$ cat config.mk
export PLATFORM = ihp-sg13g2
export DESIGN_NAME = eth_tx_framer_flat
export DESIGN_NICKNAME = d
export VERILOG_FILES = /design/src/rtl/gmii_if.sv /design/src/rtl/eth_tx_framer.sv /design/src/flat_wrapper.sv
export SDC_FILE = /design/constraint.sdc
export NUM_CORES = 1
export LEC_CHECK = 0
export BUFFER_PORTS_ARGS = -buffer_cell sg13g2_buf_2
export CAP_MARGIN = 20
export CORE_ASPECT_RATIO = 1.75
export CORE_MARGIN = 24
export CORE_UTILIZATION = 30
export DETAILED_ROUTE_END_ITERATION = 10
export HOLD_SLACK_MARGIN = 0.12
export PLACE_DENSITY = 0.54
export SLEW_MARGIN = 20
export SYNTH_ARGS = -nofsm -noshare
export SYNTH_HDL_FRONTEND = slang
export SYNTH_SLANG_ARGS = --single-unit
$ cat constraint.sdc
create_clock -name clk -period 1.7 [get_ports clk]
set_clock_uncertainty 0.1 [all_clocks]
set_input_delay 0 -clock clk [delete_from_list [all_inputs] [get_ports clk]]
set_output_delay 0 -clock clk [all_outputs]
set_load 0.05 [all_outputs]
$ cat src/rtl/gmii_if.sv
// gmii_if: GMII transmit byte stream (data plus valid) between framer and PHY.
interface gmii_if;
  logic [7:0] data;
  logic       valid;
  modport master (output data, valid);
  modport slave  (input data, valid);
endinterface

$ cat src/rtl/eth_tx_framer.sv
// eth_tx_framer: Ethernet TX framer (preamble/SFD, data, IFG; pad and CRC-32 FCS when ETH_TX_FCS_EN is defined).
module eth_tx_framer #(
  parameter int IFG_LEN       = 12,
  parameter int MIN_FRAME_LEN = 60
) (
  input  logic       clk,
  input  logic       rst,
  input  logic [7:0] s_data,
  input  logic       s_valid,
  input  logic       s_last,
  output logic       s_ready,
  gmii_if.master     gmii_if_tx_o,
  output logic       tx_busy_o,
  output logic       tx_done_o,
  output logic       tx_underrun_o
);
  typedef enum logic [2:0] {IDLE, PREAMBLE, SFD, DATA, IFG
`ifdef ETH_TX_FCS_EN
    , PAD, FCS
`endif
  } state_t;
  localparam logic [15:0] IFG_T = 16'(IFG_LEN);
  state_t      st, end_st;
  logic [15:0] bcnt, bnext, tcnt;
  logic        last_out;
  assign s_ready   = st == SFD || st == DATA;
  assign tx_busy_o = st != IDLE;
  assign bnext     = &bcnt ? bcnt : bcnt + 16'd1;
`ifdef ETH_TX_FCS_EN
  localparam logic [15:0] MIN_T = 16'(MIN_FRAME_LEN);
  logic [31:0] crc, fcs;
  function automatic logic [31:0] crc8(input logic [31:0] c, input logic [7:0] d);
    logic [31:0] r;
    r = c ^ {24'd0, d};
    for (int i = 0; i < 8; i++) r = r[0] ? (r >> 1) ^ 32'hEDB88320 : r >> 1;
    return r;
  endfunction
  assign fcs    = ~crc;
  assign end_st = bnext < MIN_T ? PAD : FCS;
`else
  assign end_st = IFG;
`endif
  // Output bytes are registered one edge after the state that produces them,
  // so the IFG timer of a completed frame includes the cycle its last byte is on the wire.
  always_ff @(posedge clk) begin
    if (rst) begin
      st                 <= IDLE;
      bcnt               <= '0;
      tcnt               <= '0;
      last_out           <= 1'b0;
      gmii_if_tx_o.data  <= 8'h00;
      gmii_if_tx_o.valid <= 1'b0;
      tx_done_o          <= 1'b0;
      tx_underrun_o      <= 1'b0;
`ifdef ETH_TX_FCS_EN
      crc                <= '1;
`endif
    end else begin
      tx_done_o     <= last_out;
      last_out      <= 1'b0;
      tx_underrun_o <= 1'b0;
      case (st)
        IDLE, IFG: begin
          if (st == IFG && tcnt != 16'd0) begin
            tcnt               <= tcnt - 16'd1;
            gmii_if_tx_o.data  <= 8'h00;
            gmii_if_tx_o.valid <= 1'b0;
          end else begin
            st                 <= s_valid ? PREAMBLE : IDLE;
            gmii_if_tx_o.data  <= s_valid ? 8'h55 : 8'h00;
            gmii_if_tx_o.valid <= s_valid;
            bcnt               <= '0;
            tcnt               <= '0;
`ifdef ETH_TX_FCS_EN
            crc                <= '1;
`endif
          end
        end
        PREAMBLE: begin
          st                <= tcnt == 16'd6 ? SFD : PREAMBLE;
          tcnt              <= tcnt == 16'd6 ? 16'd0 : tcnt + 16'd1;
          gmii_if_tx_o.data <= tcnt == 16'd6 ? 8'hD5 : 8'h55;
        end
        SFD, DATA: begin
          if (s_valid) begin
            gmii_if_tx_o.data  <= s_data;
            gmii_if_tx_o.valid <= 1'b1;
            bcnt               <= bnext;
            st                 <= s_last ? end_st : DATA;
            tcnt               <= s_last && end_st == IFG ? IFG_T : 16'd0;
            last_out           <= s_last && end_st == IFG;
`ifdef ETH_TX_FCS_EN
            crc                <= crc8(crc, s_data);
`endif
          end else begin
            gmii_if_tx_o.data  <= 8'h00;
            gmii_if_tx_o.valid <= 1'b0;
            st                 <= st == DATA ? IFG : DATA;
            tcnt               <= st == DATA ? IFG_T - 16'd1 : 16'd0;
            tx_underrun_o      <= st == DATA;
          end
        end
`ifdef ETH_TX_FCS_EN
        PAD: begin
          gmii_if_tx_o.data <= 8'h00;
          bcnt              <= bnext;
          crc               <= crc8(crc, 8'h00);
          st                <= bnext >= MIN_T ? FCS : PAD;
        end
        FCS: begin
          gmii_if_tx_o.data <= fcs[{tcnt[1:0], 3'b000} +: 8];
          st                <= tcnt == 16'd3 ? IFG : FCS;
          tcnt              <= tcnt == 16'd3 ? IFG_T : tcnt + 16'd1;
          last_out          <= tcnt == 16'd3;
        end
`endif
        default: st <= IDLE;
      endcase
    end
  end
endmodule

$ cat src/flat_wrapper.sv
// flat-port wrapper written by rule: the top's interface ports become plain ports
module eth_tx_framer_flat 
#(
  parameter int IFG_LEN       = 12,
  parameter int MIN_FRAME_LEN = 60
)
  (clk, rst, s_data, s_valid, s_last, s_ready, tx_busy_o, tx_done_o, tx_underrun_o, gmii_if_tx_o_data, gmii_if_tx_o_valid);
  gmii_if gmii_if_tx_o_i ();
  input  logic clk;
  input  logic rst;
  input  logic [7:0] s_data;
  input  logic s_valid;
  input  logic s_last;
  output logic s_ready;
  output logic tx_busy_o;
  output logic tx_done_o;
  output logic tx_underrun_o;
  output wire logic [$bits(gmii_if_tx_o_i.data)-1:0] gmii_if_tx_o_data;
  output wire logic [$bits(gmii_if_tx_o_i.valid)-1:0] gmii_if_tx_o_valid;
  assign gmii_if_tx_o_data = gmii_if_tx_o_i.data;
  assign gmii_if_tx_o_valid = gmii_if_tx_o_i.valid;
  eth_tx_framer #(.IFG_LEN(IFG_LEN), .MIN_FRAME_LEN(MIN_FRAME_LEN)) u_core (.clk(clk), .rst(rst), .s_data(s_data), .s_valid(s_valid), .s_last(s_last), .s_ready(s_ready), .gmii_if_tx_o(gmii_if_tx_o_i), .tx_busy_o(tx_busy_o), .tx_done_o(tx_done_o), .tx_underrun_o(tx_underrun_o));
endmodule
==> impl_metrics.tcl <==
set metrics [dict create \
    fmax_ghz 0.672 \
    ctsResizeCount 0 \
    rsz0062_at_grt "false" \
    slew_headroom 0.867 \
    clk_pin_slew_worst_paths_ns 0.03 \
    post-route-period-util 0.875 \
    die_y_um 200 \
    insertion_delay_ns 0.17 \
    die_x_um 135 \
    slew_viol_final 0 \
    drt_iter0_drc 141 \
    yosysUniqueCellTypes 31 \
    ys_ff_latch 31 \
    route.detailed.drc 0 \
    antenna_found_initial 0 \
    drive_above_1_share 0.120 \
    r2r_start "u_core.tcnt[1]$_SDFFE_PP0P_" \
    status "finished, final reports clean" \
    start_util 0.310 \
    place_hpwl_um 7350 \
    drv_fanout 0 \
    dpl_cell_area_um2 4340 \
    core_um2 12800 \
    fin_hold_ws_ns 0.158 \
    globalRoutemetal3Util 0.0568 \
    worst_pin_slew_ns 0.333 \
    post-cts-setup-buffers 0 \
    slowest_stage "and4_2" \
    metal2_usage 0.157 \
    synth_cells 277 \
    worstPathRequired_ns 1.66 \
    cts_root_buffer "buf_8" \
    grt_max_degree 9 \
    min_path_cells 1 \
    postCtsHoldBufs 11 \
    clock_path_buffers 2 \
    hold_start "u_core.last_out$_SDFF_PP0_" \
    synth_warnings 1 \
    vias 2323 \
    num_tap_cells 0 \
    dieArea_um2 27000 \
    final.setup.tns_ns 0 \
    ioPinCount 25 \
    fin_area_um2 4730 \
    ir_drop_uv 4850 \
    final_nets 371 \
    place_congestion 0.460 \
    syn_to_final_growth_pct 19.1 \
    numCtsBuffers 9 \
    crit_path_max_incr_delay_ns 0.25 \
    syn_area_per_cell_um2 14.3 \
    drt_wl_total_um 9380 \
    grt_overflow_total 0 \
    grt_pass1_wl_um 14800 \
    path_max_fanout 8 \
    syn_area_um2 3970 \
    via_per_inst 6.49 \
    fillCellCount 855 \
    grtUsagemetal4 0.000851 \
    fin_crit_ns 1.49 \
    hold_path.class "flip-flop to flip-flop" \
    cts.sinks 31 \
    powerDensity_nw_per_um2 371 \
    r2r_end "u_core.tcnt[13]$_SDFFE_PP0P_" \
    crit_chain "buf_1 > and4_2 > nand4_1 > nor3_1 > xor2_1 > a21o_1" \
    cts.htree.levels 3 \
    cts_tree "done" \
    setup_viol 0 \
    n_antenna_cell 0 \
    max_cap_violations 0 \
    rows 39 \
    grtUsageTotal 0.0508 \
    first_global_vias 2204 \
    cp-end-kind "flip-flop" \
    critPathArrivalTime_ns 1.44 \
    leakage_nw 522 \
    crit_type "flip-flop to flip-flop" \
    critPathLaunchType "flip-flop" \
    io_buffers 24 \
    synth_ff_type "dfrbpq_1" \
    wl_per_cell_um 26.2 \
    holdPathEnd "u_core.tx_done_o$_SDFF_PP0_" \
    ys_seq_area_frac 0.382 \
    antenna_left 0 \
    post-route-util 0.370 \
    rr_worst_depth 6 \
    r2r_setup_slack_ns 0.21 \
    hold_viol 0 \
    busiest_layer "Metal2" \
    drtPass1Iterations 4 \
]
[cell families (layout without fill, tap and decap cells)]
logic type | count (synthesis) | after routing | share of synthesized area
AOI/OAI and AO/OA | 79 | 79 | 0.207
xor gates and xnor gates | 10 | 10 | 0.0365
buffers and inverters | 34 | 85 | 0.0859
DFF | 31 | 31 | 0.382
other | 1 | 31 | 0.00183
and+or+nand+nor | 122 | 122 | 0.286
[critical path: cells and delay by family, from the launching register on]
kind	cells	cell delay, ns
AOI/OAI and AO/OA	1	0.11
xor gates and xnor gates	1	0.14
buffers and inverters	1	0.16
DFF	1	0.20
and+or+nand+nor	3	0.66
[where the power goes]
part / internal, W / switching [W] / total, W
Sequential: 0.00100 / 0.00000651 / 0.00101
Clock: 0.000389 / 0.000214 / 0.000603
Combinational: 0.0000532 / 0.0000919 / 0.000145
Total: 0.00145 / 0.000313 / 0.00176
[routing by layer]
layer	wire [um]	vias to the layer above	part of all wire
Metal1	-	1149	-
Metal2	5470	1053	0.58
Metal5	0	-	0
Metal4	821	0	0.087
Metal3	3090	121	0.33
[cell usage after synthesis, types with 3 or more instances]
cell type,number,area [um^2]
nor4_1,4,43.5
a21oi_1,23,209
nand2b_1,3,27.2
or2_1,3,27.2
a221oi_1,10,145
a22oi_1,14,152
nand2_1,27,196
nor4_2,5,109
and2_1,17,154
nand3_1,8,72.6
o21ai_1,25,227
xnor2_1,7,102
nand4_1,10,109
inv_1,13,70.8
buf_8,4,94.3
xor2_1,3,43.5
a21o_1,6,76.2
nor2_1,20,145
dfrbpq_1,31,1520
nor3_1,15,136
buf_2,4,36.3
buf_1,11,79.8
nor2b_1,4,36.3
[how the worst max path moves through the flow]
stage	start	end	slack (ns)	depth (start not counted)
2_1_floorplan	u_core.st[2]$_SDFFE_PP0P_	u_core.tcnt[3]$_SDFFE_PP0P_	0.37	9
3_3_place_gp	u_core.tcnt[9]$_SDFFE_PP0P_	u_core.gmii_if_tx_o.data[6]$_SDFFE_PP0P_	0.18	5
3_5_place_dp	u_core.tcnt[9]$_SDFFE_PP0P_	u_core.gmii_if_tx_o.data[4]$_SDFFE_PP0P_	0.18	5
4_1_cts	u_core.tcnt[9]$_SDFFE_PP0P_	u_core.gmii_if_tx_o.data[4]$_SDFFE_PP0P_	0.17	5
5_1_grt	u_core.tcnt[9]$_SDFFE_PP0P_	u_core.gmii_if_tx_o.data[2]$_SDFFE_PP0P_	0.02	5
6_report	u_core.tcnt[1]$_SDFFE_PP0P_	u_core.tcnt[13]$_SDFFE_PP0P_	0.21	6
[final cells by class]
cell class / instances / area (um^2) / area share
tie cells: 31 / 225 / 0.0475
flip-flops and latches: 31 / 1520 / 0.321
clock inverters: 1 / 5.44 / 0.00115
inverters: 13 / 70.8 / 0.0149
multi-input cells: 211 / 2110 / 0.445
repair buffers: 62 / 595 / 0.126
clock buffers: 9 / 212 / 0.0448
[cells in the final DEF, fill, tap and decap left out, drive strengths merged]
cell,n
buf,60
dfrbpq,31
tiehi,31
nand2,27
o21ai,25
a21oi,24
nor2,21
and2,17
nor3,15
inv,14
a22oi,14
dlygate4sd3,11
nand4,10
a221oi,10
nor4,9
nand3,8
xnor2,7
a21o,6
nor2b,4
xor2,3
nand2b,3
or2,3
nand3b,2
and4,2
and3,1
[flip-flops by register name (all words and copies together), names as in the netlist]
name and count:
u_core.gmii_if_tx_o.data 8, u_core.tx_done_o 1, u_core.last_out 1, u_core.tcnt 16
u_core.gmii_if_tx_o.valid 1, u_core.tx_underrun_o 1, u_core.st 3
[per-stage QoR]
step                      setup slack, ns  std cells  total power [W]
after detailed placement            0.180        337          0.00115
final                               0.212        358          0.00176
after floorplan                     0.373        307          0.00111
after CTS                           0.168        358          0.00178
after global routing               0.0220        358          0.00183
after global placement              0.178        337          0.00114
Power figures use the tool's default switching activity.
